==> src/rtl/frame_scheduler.sv <==
// -----------------------------------------------------------------------------
// frame_scheduler
//
// Decides when the LED string drivers may start shifting a frame, in the
// 20 MHz pixel clock domain. A frame starts only when all of these hold:
//   - the pixel FIFO holds at least one complete frame,
//   - the previous frame has drained from the line,
//   - the WS2812 latch gap has elapsed,
//   - the optional frame-period pacing timer has expired.
// The block also returns frame and late-frame counters to the register file.
//
// All outputs are registered. frame_start is high during the START state,
// which is the cycle after the WAIT_DATA start condition is seen. The frame
// counter, the period timer and late_armed are updated on the edge that
// enters START, so that frame_start and the reloaded period timer appear
// together. This gives a frame_start spacing of exactly frame_period cycles.
//
// Ports:
//   clk              20 MHz pixel clock; the block's only clock
//   reset            asynchronous, active-high
//   enable           level; the scheduler runs while high
//   frame_period     minimum cycles between frame_start pulses (0 = unpaced)
//   fifo_full_count  words available in the pixel FIFO
//   string_active    high while the string drivers shift a frame
//   frame_start      one-cycle pulse to the string drivers' h_blank_in
//   busy             high in any state other than IDLE
//   frame_count      frames started; wraps
//   late_count       frames whose period expired before data; saturates
//   start_err        one-cycle pulse when string_active failed to rise
//   state            current state encoding, for debug readback
// -----------------------------------------------------------------------------
module frame_scheduler #(
    parameter int FIFO_ADDR_WIDTH = 12,
    parameter int FRAME_WORDS     = 24,
    parameter int LATCH_CYCLES    = 1200,
    parameter int START_TIMEOUT   = 16,   // must be >= 2
    parameter int PERIOD_WIDTH    = 20
) (
    input  logic                     clk,
    input  logic                     reset,
    input  logic                     enable,
    input  logic [PERIOD_WIDTH-1:0]  frame_period,
    input  logic [FIFO_ADDR_WIDTH:0] fifo_full_count,
    input  logic                     string_active,
    output logic                     frame_start,
    output logic                     busy,
    output logic [15:0]              frame_count,
    output logic [15:0]              late_count,
    output logic                     start_err,
    output logic [2:0]               state
);

    localparam int CNT_W   = FIFO_ADDR_WIDTH + 1;
    localparam int LATCH_W = $clog2(LATCH_CYCLES + 1);
    localparam int TO_W    = $clog2(START_TIMEOUT + 1);

    localparam logic [CNT_W-1:0]   FRAME_WORDS_C = CNT_W'(FRAME_WORDS);
    localparam logic [LATCH_W-1:0] LATCH_LOAD_C  = LATCH_W'(LATCH_CYCLES - 1);
    // The START cycle is the first cycle of the timeout window, so the
    // ACTIVE phase-A counter gives up after START_TIMEOUT-1 cycles.
    localparam logic [TO_W-1:0]    TO_LAST_C     = TO_W'(START_TIMEOUT - 2);

    typedef enum logic [2:0] {
        ST_IDLE      = 3'd0,
        ST_WAIT_DATA = 3'd1,
        ST_START     = 3'd2,
        ST_ACTIVE    = 3'd3,
        ST_LATCH     = 3'd4
    } state_t;

    state_t                  state_r;
    state_t                  next_state_s;
    logic [PERIOD_WIDTH-1:0] period_timer_r;
    logic [LATCH_W-1:0]      latch_cnt_r;
    logic [TO_W-1:0]         to_cnt_r;
    logic                    rise_seen_r;
    logic                    late_armed_r;
    logic                    frame_start_r;
    logic                    busy_r;
    logic                    start_err_r;
    logic [15:0]             frame_count_r;
    logic [15:0]             late_count_r;

    logic data_ready_s;
    logic period_done_s;
    logic latch_done_s;
    logic timeout_s;
    logic timeout_fire_s;
    logic late_hit_s;

    assign data_ready_s  = (fifo_full_count >= FRAME_WORDS_C);
    assign period_done_s = (period_timer_r == {PERIOD_WIDTH{1'b0}});
    assign latch_done_s  = (latch_cnt_r == {LATCH_W{1'b0}});
    assign timeout_s     = (to_cnt_r == TO_LAST_C);

    // A late frame: the period expired while data is still short. Counted
    // once per frame; suppressed after IDLE (late_armed preset) and when
    // pacing is off.
    assign late_hit_s = (state_r == ST_WAIT_DATA) && enable && period_done_s &&
                        !data_ready_s && !late_armed_r &&
                        (frame_period != {PERIOD_WIDTH{1'b0}});

    // Next-state decode and timeout detection.
    always_comb begin
        next_state_s   = state_r;
        timeout_fire_s = 1'b0;
        case (state_r)
            ST_IDLE: begin
                if (enable) begin
                    next_state_s = ST_WAIT_DATA;
                end else begin
                    next_state_s = ST_IDLE;
                end
            end
            ST_WAIT_DATA: begin
                if (!enable) begin
                    next_state_s = ST_IDLE;
                end else if (data_ready_s && period_done_s) begin
                    next_state_s = ST_START;
                end else begin
                    next_state_s = ST_WAIT_DATA;
                end
            end
            ST_START: begin
                next_state_s = ST_ACTIVE;
            end
            ST_ACTIVE: begin
                if (!rise_seen_r) begin
                    // Phase A: waiting for the drivers to pick up the frame.
                    if (string_active) begin
                        next_state_s = ST_ACTIVE;
                    end else if (timeout_s) begin
                        next_state_s   = ST_LATCH;
                        timeout_fire_s = 1'b1;
                    end else begin
                        next_state_s = ST_ACTIVE;
                    end
                end else begin
                    // Phase B: waiting for the frame to drain; no timeout.
                    if (!string_active) begin
                        next_state_s = ST_LATCH;
                    end else begin
                        next_state_s = ST_ACTIVE;
                    end
                end
            end
            ST_LATCH: begin
                if (!latch_done_s) begin
                    next_state_s = ST_LATCH;
                end else if (enable) begin
                    next_state_s = ST_WAIT_DATA;
                end else begin
                    next_state_s = ST_IDLE;
                end
            end
            default: begin
                next_state_s = ST_IDLE;
            end
        endcase
    end

    // State register.
    always_ff @(posedge clk or posedge reset) begin
        if (reset) begin
            state_r <= ST_IDLE;
        end else begin
            state_r <= next_state_s;
        end
    end

    // Registered status outputs, decoded from the next state.
    always_ff @(posedge clk or posedge reset) begin
        if (reset) begin
            frame_start_r <= 1'b0;
            busy_r        <= 1'b0;
            start_err_r   <= 1'b0;
        end else begin
            frame_start_r <= (next_state_s == ST_START);
            busy_r        <= (next_state_s != ST_IDLE);
            start_err_r   <= timeout_fire_s;
        end
    end

    // Frame counter (wraps) and late counter (saturates).
    always_ff @(posedge clk or posedge reset) begin
        if (reset) begin
            frame_count_r <= 16'd0;
            late_count_r  <= 16'd0;
        end else begin
            if (next_state_s == ST_START) begin
                frame_count_r <= frame_count_r + 16'd1;
            end
            if (late_hit_s && (late_count_r != 16'hFFFF)) begin
                late_count_r <= late_count_r + 16'd1;
            end
        end
    end

    // late_armed: preset in IDLE so the first frame is never late, cleared at
    // each START, set once a late frame has been counted.
    always_ff @(posedge clk or posedge reset) begin
        if (reset) begin
            late_armed_r <= 1'b1;
        end else if (state_r == ST_IDLE) begin
            late_armed_r <= 1'b1;
        end else if (next_state_s == ST_START) begin
            late_armed_r <= 1'b0;
        end else if (late_hit_s) begin
            late_armed_r <= 1'b1;
        end
    end

    // Period timer: loaded on entry to START, held at 0 in IDLE, otherwise
    // counts down to 0 and saturates there.
    always_ff @(posedge clk or posedge reset) begin
        if (reset) begin
            period_timer_r <= {PERIOD_WIDTH{1'b0}};
        end else if (next_state_s == ST_START) begin
            if (frame_period == {PERIOD_WIDTH{1'b0}}) begin
                period_timer_r <= {PERIOD_WIDTH{1'b0}};
            end else begin
                period_timer_r <= frame_period - PERIOD_WIDTH'(1);
            end
        end else if (state_r == ST_IDLE) begin
            period_timer_r <= {PERIOD_WIDTH{1'b0}};
        end else if (!period_done_s) begin
            period_timer_r <= period_timer_r - PERIOD_WIDTH'(1);
        end
    end

    // Latch-gap counter: loaded on entry to LATCH, counts down to 0.
    always_ff @(posedge clk or posedge reset) begin
        if (reset) begin
            latch_cnt_r <= {LATCH_W{1'b0}};
        end else if ((next_state_s == ST_LATCH) && (state_r != ST_LATCH)) begin
            latch_cnt_r <= LATCH_LOAD_C;
        end else if ((state_r == ST_LATCH) && !latch_done_s) begin
            latch_cnt_r <= latch_cnt_r - LATCH_W'(1);
        end
    end

    // ACTIVE phase tracking: rise_seen marks phase B, to_cnt times phase A.
    always_ff @(posedge clk or posedge reset) begin
        if (reset) begin
            to_cnt_r    <= {TO_W{1'b0}};
            rise_seen_r <= 1'b0;
        end else if ((next_state_s == ST_ACTIVE) && (state_r != ST_ACTIVE)) begin
            to_cnt_r    <= {TO_W{1'b0}};
            rise_seen_r <= 1'b0;
        end else if ((state_r == ST_ACTIVE) && !rise_seen_r) begin
            if (string_active) begin
                rise_seen_r <= 1'b1;
            end else if (!timeout_s) begin
                to_cnt_r <= to_cnt_r + TO_W'(1);
            end
        end
    end

    assign frame_start = frame_start_r;
    assign busy        = busy_r;
    assign start_err   = start_err_r;
    assign frame_count = frame_count_r;
    assign late_count  = late_count_r;
    assign state       = state_r;

endmodule

==> config.mk <==
export PLATFORM = asap7
export DESIGN_NAME = frame_scheduler
export DESIGN_NICKNAME = d
export VERILOG_FILES = /design/src/rtl/frame_scheduler.sv
export SDC_FILE = /design/constraint.sdc
export NUM_CORES = 1
export LEC_CHECK = 0
export BUFFER_PORTS_ARGS = -buffer_cell BUFx2_ASAP7_75t_R
export CORE_MARGIN = 1
export CORE_UTILIZATION = 45
export CORNER = TC
export CTS_CLUSTER_SIZE = 28
export DETAILED_ROUTE_END_ITERATION = 6
export PLACE_DENSITY = 0.78
export SLEW_MARGIN = 20
export SYNTH_ARGS = -nofsm -noshare
export SYNTH_HDL_FRONTEND = slang
export SYNTH_SLANG_ARGS = --single-unit
==> constraint.sdc <==
# times in ps, capacitances in fF
create_clock -name clk -period 490 [get_ports clk]
set_clock_uncertainty 15 [all_clocks]
set_input_delay 24.5 -clock clk [delete_from_list [all_inputs] [get_ports clk]]
set_output_delay 24.5 -clock clk [all_outputs]
set_load 3 [all_outputs]
==> flow_summary.json, run 1 <==
{
  "globalplace.congestion": 0.547,
  "dr.pass1.iters": 4,
  "die_w_um": 14.3,
  "r2r_slack_ps": 86,
  "grt_max_degree": 42,
  "vias": 4794,
  "crit_path_cell_trace": "AND5x2 > AND5x2 > NAND2x2 > OR3x2 > INVx4 > AND3x1 > XNOR2x1",
  "fin_cells": 709,
  "crit_arrival_ps": 432,
  "fp.dieArea_um2": 204,
  "clock_latency_ps": 63,
  "ctsResizeCount": 0,
  "hpwl_um": 965,
  "start_util": 0.456,
  "setup.worst_path.end": "frame_count[7]$_DFFE_PP0P_",
  "p_per_area_mw_per_mm2": 3250,
  "vias_per_cell": 6.76,
  "routedWlPerCell_um": 1.76,
  "post-synth-top-area-cell": "DFFASRHQNx1",
  "drv_slew": 0,
  "ys_ff_latch": 76,
  "cp_common_cell": "AND5x2",
  "io_buffer_count": 71,
  "r2r_cells": 7,
  "finalCritPeriodShare": 0.825,
  "grt_use_m2": 0.171,
  "yosys.cell_types.count": 36,
  "yosys_most_used_dff": "DFFASRHQNx1",
  "outcome": "finished clean",
  "end_kind": "flop",
  "cts.htree.levels": 3,
  "final_util": 0.545,
  "grt-ovfl-total": 0,
  "setup_viol": 0,
  "grt_pass1_vias": 4627,
  "dp.cells": 679,
  "rows": 45,
  "n_antenna_cell": 0,
  "finalHoldViolCount": 0,
  "crit_start": "period_timer_r[0]$_DFFE_PP0P_",
  "synthTopCellsByCount": "DFFASRHQNx1 (76), INVx1 (51), XNOR2x2 (41)",
  "numCtsBuffers": 9,
  "root_buffer": "BUFx4",
  "antenna_left": 0,
  "grt_use_m4": 0.0197,
  "tns_ps": 0,
  "r2r_start": "period_timer_r[0]$_DFFE_PP0P_",
  "cp-start-kind": "flop",
  "track_usage": 0.0775,
  "yosys-top-cells-area": "DFFASRHQNx1 (42%), XNOR2x2 (9.7%), OR4x1 (4.5%), OR3x1 (3.3%), INVx1 (3.3%)",
  "final_nets": 653,
  "drive_gt1_frac": 0.368,
  "ios": 75,
  "period_minus_slack_ps": 404,
  "r2r-end": "frame_count[7]$_DFFE_PP0P_",
  "grt_busiest_layer": "M2",
  "fmax_ghz": 2.47,
  "power.leakage_nw": 67.1,
  "fillCellCount": 761,
  "avgSynthCellArea_um2": 0.151,
  "yosys_warnings": 1,
  "crit_fanout": 18,
  "tightestPinTransition_ps": 188,
  "grt_use_m3": 0.160,
  "drt_iter0_markers": 73,
  "area_growth_pct": 19.5,
  "drc": 0,
  "crit_required_ps": 518,
  "path_class": "flop to flop",
  "rsz0062_at_grt": "false",
  "wl_um": 1250,
  "seq_area_frac_synth": 0.424,
  "slowest_delay_ps": 83,
  "clk_path_buf_depth": 2,
  "clk_pin_slew_ps": 23,
  "ir_drop_v": 0.00121,
  "timing.slew.headroom": 0.412,
  "synth_area_um2": 67.9,
  "core_area_um2": 149,
  "synth_most_common_cell": "DFFASRHQNx1",
  "cp_slowest_cell": "DFFASRHQNx1",
  "holdWs_ps": 1.77,
  "hold_class": "input port to flop",
  "grt_pass1_wl_um": 2110,
  "cts_sinks": 76,
  "synth_cells": 451,
  "max_cap_viol_count": 0,
  "synth_top_cell_area_share": 0.424,
  "die_y_um": 14.3,
  "cts_tree": "done",
  "async_flop_share": 1.00
}
[layer usage]
| layer | routed length, µm | vias to the layer above |
|---|---|---|
| M7 | 0 | - |
| M6 | 0 | 0 |
| M5 | 39 | 0 |
| M4 | 118 | 49 |
| M3 | 637 | 293 |
| M2 | 451 | 2627 |
| M1 | - | 1825 |
[repair_timing]
action | 4_1_cts | 5_1_grt
setup buffers | 0 | 0
hold endpoints to repair | 54 | 0
hold buffers | 16 | 0
[flip-flops by register name (all words and copies together), names as in the netlist]
name            cells
start_err           1
late_armed_r        1
busy                1
frame_start         1
state               3
period_timer_r     20
frame_count        16
latch_cnt_r        11
rise_seen_r         1
late_count         16
to_cnt_r            5
[worst min path at each step]
stage,from,endpoint,slack (ps),cells past startpoint
final,frame_period[5],period_timer_r[6]$_DFFE_PP0P_,2,4
after global routing,frame_period[0],period_timer_r[0]$_DFFE_PP0P_,1,4
after CTS,frame_period[5],period_timer_r[6]$_DFFE_PP0P_,1,4
after detailed placement,latch_cnt_r[10]$_DFFE_PP0P_,latch_cnt_r[10]$_DFFE_PP0P_,42,1
after global placement,latch_cnt_r[10]$_DFFE_PP0P_,latch_cnt_r[10]$_DFFE_PP0P_,40,1
after floorplan,frame_period[0],period_timer_r[0]$_DFFE_PP0P_,25,2
[cells by family (layout without fill, tap and decap cells)]
logic type | count (synthesis) | in the layout | synth area share
other cells | 1 | 76 | 0.000644
simple gates | 190 | 190 | 0.282
compound gates | 62 | 62 | 0.101
xor+xnor | 60 | 60 | 0.143
flops | 76 | 76 | 0.424
buf+inv | 62 | 155 | 0.0487
[report_power, final]
part | switching, mW | internal, mW | total [mW]
clock network | 0.0586 | 0.0673 | 0.126
logic | 0.0147 | 0.00975 | 0.0245
registers | 0 | 0.113 | 0.113
total | 0.0732 | 0.190 | 0.264
[per-stage QoR]
stage               cell area (µm²)  worst slack (ps)  total power, mW
floorplan                      71.2               135            0.131
global placement               78.3              88.8            0.139
detailed placement             78.3              85.1            0.139
CTS                            81.2              87.9            0.265
global route                   81.2              72.6            0.272
finish                         81.2              85.8            0.264
[worst max-delay path: cells and delay by family (launching register included)]
kind	cells	cell delay [ps]
flops	1	83
simple gates	5	220
buf+inv	1	38
xor+xnor	1	25
[final cells by class]
type	instances	area (µm²)	share of cell area
Sequential cell	76	28.8	0.355
Tie cell	76	3.32	0.0409
Timing Repair Buffer	88	6.49	0.0799
Tap cell	90	2.62	0.0323
Multi-Input combinational cell	312	35.8	0.441
Clock buffer	14	1.78	0.0219
Inverter	53	2.39	0.0294
[layout by cell type, fill, tap and decap left out, types with 15 or more instances in the layout]
cell type     n
OR4x1        30
TIEHIx1      76
AND2x2       19
BUFx2        88
DFFASRHQNx1  76
XNOR2x2      41
NAND2x1      15
NOR2x1       15
INVx1        50
OR3x1        26
OA211x2      15
AND3x1       25
(Power assumes the default switching activity.)
==> inputs of run 2 (changes only) <==
--- a/config.mk
+++ b/config.mk
@@ -5,13 +5,14 @@
 export SDC_FILE = /design/constraint.sdc
 export NUM_CORES = 1
 export LEC_CHECK = 0
+export ABC_AREA = 1
 export BUFFER_PORTS_ARGS = -buffer_cell BUFx2_ASAP7_75t_R
 export CORE_MARGIN = 1
 export CORE_UTILIZATION = 45
 export CORNER = TC
 export CTS_CLUSTER_SIZE = 28
 export DETAILED_ROUTE_END_ITERATION = 6
-export PLACE_DENSITY = 0.78
+export PLACE_DENSITY = 0.77
 export SLEW_MARGIN = 20
 export SYNTH_ARGS = -nofsm -noshare
 export SYNTH_HDL_FRONTEND = slang
==> constraint.sdc (replaced) <==
# times in ps, capacitances in fF
create_clock -name clk -period 405 [get_ports clk]
set_clock_uncertainty 15 [all_clocks]
set_input_delay 20.25 -clock clk [delete_from_list [all_inputs] [get_ports clk]]
set_output_delay 20.25 -clock clk [all_outputs]
set_load 3 [all_outputs]
==> run 2 against run 1 <==
Worst setup slack lost 64 ps. Fmax increased by 5.5%. Largest cell class unchanged. Power rose by 16%. Clock power grew 12%. Synthesized cell count rose by 35%. Global-route usage down 0.59 points. Largest power group unchanged. First-iteration DRC count down 2.7%.
==> flow_summary.json, run 2 <==
{
  "outcome": "finished clean",
  "cts_sinks": 76,
  "synth_top_cell_area_share": 0.355,
  "fmax_ghz": 2.61,
  "yosys_most_used_dff": "DFFASRHQNx1",
  "drv_slew": 0,
  "cp_top_family": "simple AND/OR/NAND/NOR gates",
  "synth_xor_xnor_area_share": 0.0929,
  "timing.slew.headroom": 0.621,
  "synth_cells": 611,
  "crit_arrival_ps": 415,
  "rows": 49,
  "vias_per_cell": 6.13,
  "io_buffer_count": 71,
  "hold_class": "input port to flop",
  "cts.htree.levels": 3,
  "grt_pass1_vias": 5167,
  "largest_register_ffs": 20,
  "synth_compound_area_frac": 0.175,
  "antenna_left": 0,
  "finalCritPeriodShare": 0.946,
  "root_buffer": "BUFx4",
  "p_per_area_mw_per_mm2": 3170,
  "rsz0062_at_grt": "false",
  "synth_most_common_cell": "INVx1",
  "synthTopCellsByCount": "INVx1 (95), DFFASRHQNx1 (76), NAND2x1 (75)",
  "yosys-top-cells-area": "DFFASRHQNx1 (36%), OAI21x1 (8.2%), NAND2x1 (8.1%), XOR2x2 (7.9%), NOR2x1 (6.3%)",
  "power_frac_seq": 0.421,
  "power.share.switching": 0.315,
  "synthAdderAreaFrac": 0,
  "cp-start-kind": "flop",
  "drc": 0,
  "finalHoldViolCount": 0,
  "hpwl_um": 1030,
  "tns_ps": 0,
  "ys_ff_latch": 76,
  "n_antenna_cell": 0,
  "vias": 5526,
  "cp_num_buf_inv": 1,
  "clk_path_buf_depth": 2,
  "die_w_um": 15.4,
  "end_kind": "flop",
  "cp_slowest_cell": "DFFASRHQNx1",
  "numCtsBuffers": 9,
  "slowest_delay_ps": 77,
  "routedWlPerCell_um": 1.51,
  "wl_um": 1360,
  "drt_iter0_markers": 71,
  "final_util": 0.544,
  "core_area_um2": 177,
  "post-synth-top-area-cell": "DFFASRHQNx1",
  "grt-ovfl-total": 0,
  "comb_power_share": 0.116,
  "synth_comb_area_leader": "simple AND/OR/NAND/NOR gates",
  "grt_max_degree": 40,
  "crit_fanout": 39,
  "final_nets": 837,
  "final_cell_mix": "BUFx2 (109), INVx1 (94), DFFASRHQNx1 (76), TIEHIx1 (76), NAND2x1 (75)",
  "crit_path_cell_trace": "NAND2x2 > NOR2x2 > NAND2x1 > NOR2x2 > NAND2x1 > OR3x1 > BUFx6f > AND2x2 > AO21x1",
  "synth-simple-area-share": 0.303,
  "grt_pass1_wl_um": 2290,
  "power.leakage_nw": 81.5,
  "regMostFlops": "period_timer_r",
  "fp.dieArea_um2": 238,
  "max_cap_viol_count": 0,
  "tightestPinTransition_ps": 121,
  "clock_latency_ps": 64,
  "ir_drop_v": 0.00114,
  "start_util": 0.458,
  "cts_tree": "done",
  "p_switching_uw": 96.1,
  "seq_area_frac_synth": 0.355,
  "ctsResizeCount": 0,
  "final_common_cell": "BUFx2",
  "globalplace.congestion": 0.545,
  "area_growth_pct": 18.8,
  "track_usage": 0.0716,
  "avgSynthCellArea_um2": 0.133,
  "p_int_uw": 209,
  "yosys.cell_types.count": 30,
  "synth_area_um2": 81.1,
  "ios": 75,
  "p_clk_frac": 0.463,
  "period_minus_slack_ps": 383,
  "setup_viol": 0,
  "drive_gt1_frac": 0.308,
  "dr.pass1.iters": 2,
  "clk_pin_slew_ps": 24,
  "crit_required_ps": 437,
  "die_y_um": 15.4,
  "async_flop_share": 1.00,
  "yosys_warnings": 1,
  "path_class": "flop to flop"
}
run 2: kinds of logic (layout without fill, tap and decap cells):
group | after synthesis | count (layout)
AND/OR/NAND/NOR | 242 | 242
buffers and inverters | 115 | 233
other | 1 | 76
flip-flops | 76 | 76
XOR/XNOR | 47 | 47
AO/OA/AOI/OAI | 130 | 130
run 2: area by class of cell:
cell class | count | area [µm²]
clock inverter | 1 | 0.0729
tie | 76 | 3.32
tap | 98 | 2.86
timing repair buffer | 120 | 9.13
fill | 931 | 80.8
multi-input combinational | 419 | 46.3
inverter | 98 | 4.36
clock buffer | 14 | 1.52
sequential | 76 | 28.8
run 2: worst min-delay path, stage by stage:
cell and delay (ps):
BUFx2 15, BUFx2 19, NAND2x1 13, OAI21x1 10, NOR2x1 11, NAND2x1 9
run 2: power by group through the flow:
stage,sequential (mW),clock [mW],combinational (mW)
after floorplan,0.133,0,0.0197
after global placement,0.133,0,0.0292
after detailed placement,0.133,0,0.0295
after CTS,0.129,0.143,0.0352
after global routing,0.129,0.151,0.0375
final,0.129,0.141,0.0354
run 2: worst paths after layout:
path	to	from	slack [ps]	cells after the start
max	frame_count[1]$_DFFE_PP0P_	period_timer_r[0]$_DFFE_PP0P_	22	9
min reg2reg	late_armed_r$_DFFE_PP1P_	late_armed_r$_DFFE_PP1P_	40	1
min	busy$_DFF_PP0_	enable	3	6
max in group asynchronous	frame_count[13]$_DFFE_PP0P_	reset	273	7
max reg2reg	frame_count[1]$_DFFE_PP0P_	period_timer_r[0]$_DFFE_PP0P_	22	9
min in group asynchronous	period_timer_r[11]$_DFFE_PP0P_	reset	18	6
run 2: repair_timing:
item | 4_1_cts | 5_1_grt
hold endpoints to repair | 48 | 0
hold buffers | 35 | 0
setup buffers | 0 | 0
run 2: metrics by stage:
stage / instance area [µm²] / instances / power (mW) / hold slack, ps / setup slack (ps)
final: 96.4 / 902 / 0.305 / 3.40 / 21.9
after global routing: 96.4 / 902 / 0.317 / 0.693 / 13.6
after CTS: 96.4 / 902 / 0.307 / 0.930 / 29.6
after detailed placement: 92.3 / 852 / 0.162 / 32.9 / 33.1
after global placement: 92.3 / 852 / 0.162 / 32.7 / 36.2
after floorplan: 84.4 / 686 / 0.153 / 18.0 / 37.2
run 2: metal layers:
layer  track usage  routed length [µm]  vias up  share of wire
M3           0.143                 667      219           0.49
M2           0.163                 549     3040           0.40
M5          0.0242                  39        2          0.029
M4          0.0187                 104       39          0.076
M6               0                   0        0              0
M1               -                   -     2226              -
M7               0                   0        -              0
==> inputs of run 3 (changes only) <==
--- a/config.mk
+++ b/config.mk
@@ -13,6 +13,7 @@
 export CTS_CLUSTER_SIZE = 28
 export DETAILED_ROUTE_END_ITERATION = 6
 export PLACE_DENSITY = 0.77
+export RECOVER_POWER = 100
 export SLEW_MARGIN = 20
 export SYNTH_ARGS = -nofsm -noshare
 export SYNTH_HDL_FRONTEND = slang
==> constraint.sdc (replaced) <==
# times in ps, capacitances in fF
create_clock -name clk -period 380 [get_ports clk]
set_clock_uncertainty 15 [all_clocks]
set_input_delay 19 -clock clk [delete_from_list [all_inputs] [get_ports clk]]
set_output_delay 19 -clock clk [all_outputs]
set_load 3 [all_outputs]
==> run 3 against run 2 <==
Wire length fell by 3.4%. Utilization up 0.63 points. Combinational power grew 9.3%. Non-clock buffer count increased by 10. Power grew 15%. Critical path depth up 1. Sequential cell count unchanged. Final area is 1.1% higher. Register-to-register slack worse by 4 ps. Via count down 0.51%. Hold slack got worse by 1.8 ps. Clock power increased by 24%. Critical path type unchanged. Largest power group unchanged.
==> flow_summary.json, run 3 (same netlist as run 2, synthesis figures left out) <==
{
  "max_cap_viol_count": 0,
  "setup_viol": 0,
  "tightestPinTransition_ps": 142,
  "track_usage": 0.0707,
  "outcome": "finished clean",
  "cts_tree": "done",
  "p_per_area_mw_per_mm2": 3590,
  "start_util": 0.458,
  "rsz0062_at_grt": "false",
  "antenna_left": 0,
  "final_cell_area_um2": 97.5,
  "end_kind": "flop",
  "wl_um": 1320,
  "fmax_ghz": 2.76,
  "routedWlPerCell_um": 1.44,
  "core_area_um2": 177,
  "fp.dieArea_um2": 238,
  "grt_max_degree": 33,
  "postPlaceCellArea_um2": 92.5,
  "io_buffer_count": 71,
  "cp_common_cell": "NAND2x1",
  "clk_pin_slew_ps": 23,
  "cp_slowest_cell": "DFFASRHQNx1",
  "crit_required_ps": 410,
  "numCtsBuffers": 9,
  "clk_path_buf_depth": 2,
  "dr_wl_m3_um": 641,
  "grt_pass1_wl_um": 2280,
  "globalplace.congestion": 0.542,
  "final_common_cell": "BUFx2",
  "dr.pass1.iters": 3,
  "power.leakage_nw": 83.1,
  "path_class": "flop to flop",
  "cp_num_buf_inv": 2,
  "cts_sinks": 76,
  "drv_slew": 0,
  "r2r_slack_ps": 17,
  "ios": 75,
  "vias_per_cell": 6.02,
  "drt_iter0_markers": 136,
  "area_growth_pct": 20.2,
  "hold_class": "input port to flop",
  "crit_arrival_ps": 392,
  "ir_drop_v": 0.00158,
  "drive_gt1_frac": 0.314,
  "slowest_delay_ps": 67,
  "final_nets": 847,
  "final_cell_mix": "BUFx2 (116), INVx1 (97), NAND2x1 (76), DFFASRHQNx1 (76), TIEHIx1 (76)",
  "grt_pass1_vias": 5219,
  "cp_top_family": "simple AND/OR/NAND/NOR gates",
  "finalHoldViolCount": 0,
  "largest_register_ffs": 20,
  "wl_m2_um": 532,
  "finalCritPeriodShare": 0.954,
  "vias": 5498,
  "timing.slew.headroom": 0.555,
  "cts.htree.levels": 3,
  "drc": 0,
  "n_antenna_cell": 0,
  "holdWs_ps": 1.64,
  "rows": 49,
  "cp-start-kind": "flop",
  "regMostFlops": "period_timer_r",
  "tns_ps": 0,
  "period_minus_slack_ps": 363,
  "crit_fanout": 32,
  "root_buffer": "BUFx4",
  "hpwl_um": 1010,
  "m4WireLength_um": 103,
  "clock_latency_ps": 64,
  "finalPower_uw": 350,
  "cts_setup_buffers": 0,
  "die_w_um": 15.4,
  "crit_path_cell_trace": "NAND2x1 > NOR2x1 > NAND2x1 > NOR2x2 > NAND2x1 > OR3x2 > INVx1 > BUFx10 > NAND3x1 > AOI21x1",
  "grt-ovfl-total": 0,
  "die_y_um": 15.4
}
## run 3: changes by cell type in the layout (fill, tap and decap cells not counted), sizes merged
cell,delta
INV,+1
BUF,+10
## run 3: stage by stage
step	std cells	setup slack, ps	utilization
floorplan	686	12.2	-
global placement	855	11.3	0.522
detailed placement	855	6.89	0.522
CTS	912	1.93	0.550
global route	913	0.659	0.550
finish	913	17.4	0.550
## run 3: worst paths after layout
path | start | end | depth (start not counted)
min | frame_period[5] | period_timer_r[6]$_DFFE_PP0P_ | 6
max | period_timer_r[5]$_DFFE_PP0P_ | period_timer_r[3]$_DFFE_PP0P_ | 10
min in group asynchronous | reset | late_count[9]$_DFFE_PP0P_ | 6
max in group asynchronous | reset | period_timer_r[6]$_DFFE_PP0P_ | 7
max reg2reg | period_timer_r[5]$_DFFE_PP0P_ | period_timer_r[3]$_DFFE_PP0P_ | 10
min reg2reg | late_armed_r$_DFFE_PP1P_ | late_armed_r$_DFFE_PP1P_ | 1
## run 3: per-layer routing
metal	vias to the layer above	track usage	share of wire
M4	35	0.0205	0.078
M6	0	0	0
M3	213	0.140	0.49
M1	2247	-	-
M5	0	0.0234	0.028
M2	3003	0.161	0.40
M7	-	0	0
## run 3: where the power goes
group	total [mW]	internal (mW)	leakage (nW)	switching, mW
clock	0.175	0.0927	2.56	0.0820
sequential	0.137	0.137	11.4	0.000205
combinational	0.0387	0.0158	69.2	0.0228
total	0.350	0.245	83.1	0.105
## run 3: worst reg2reg max path, stage delays in order, from the launching register on
cell and delay [ps]:
DFFASRHQNx1 67, NAND2x1 19, NOR2x1 27, NAND2x1 26, NOR2x2 25, NAND2x1 20, OR3x2 50, INVx1 18
BUFx10 35, NAND3x1 27, AOI21x1 15
## run 3: final cells by class
cell class,count,area (µm²)
clock buffers,14,1.85
clock inverters,2,0.146
repair buffers,130,9.91
flip-flops and latches,76,28.8
fillers,923,79.7
tie cells,76,3.32
inverters,98,4.32
multi-input cells,419,46.3
well taps,98,2.86
## run 3: timing repair
action	in CTS	in global routing
endpoints found under the setup margin	0	32
hold endpoints to repair	51	1
hold buffers	41	1
resized for setup	0	2
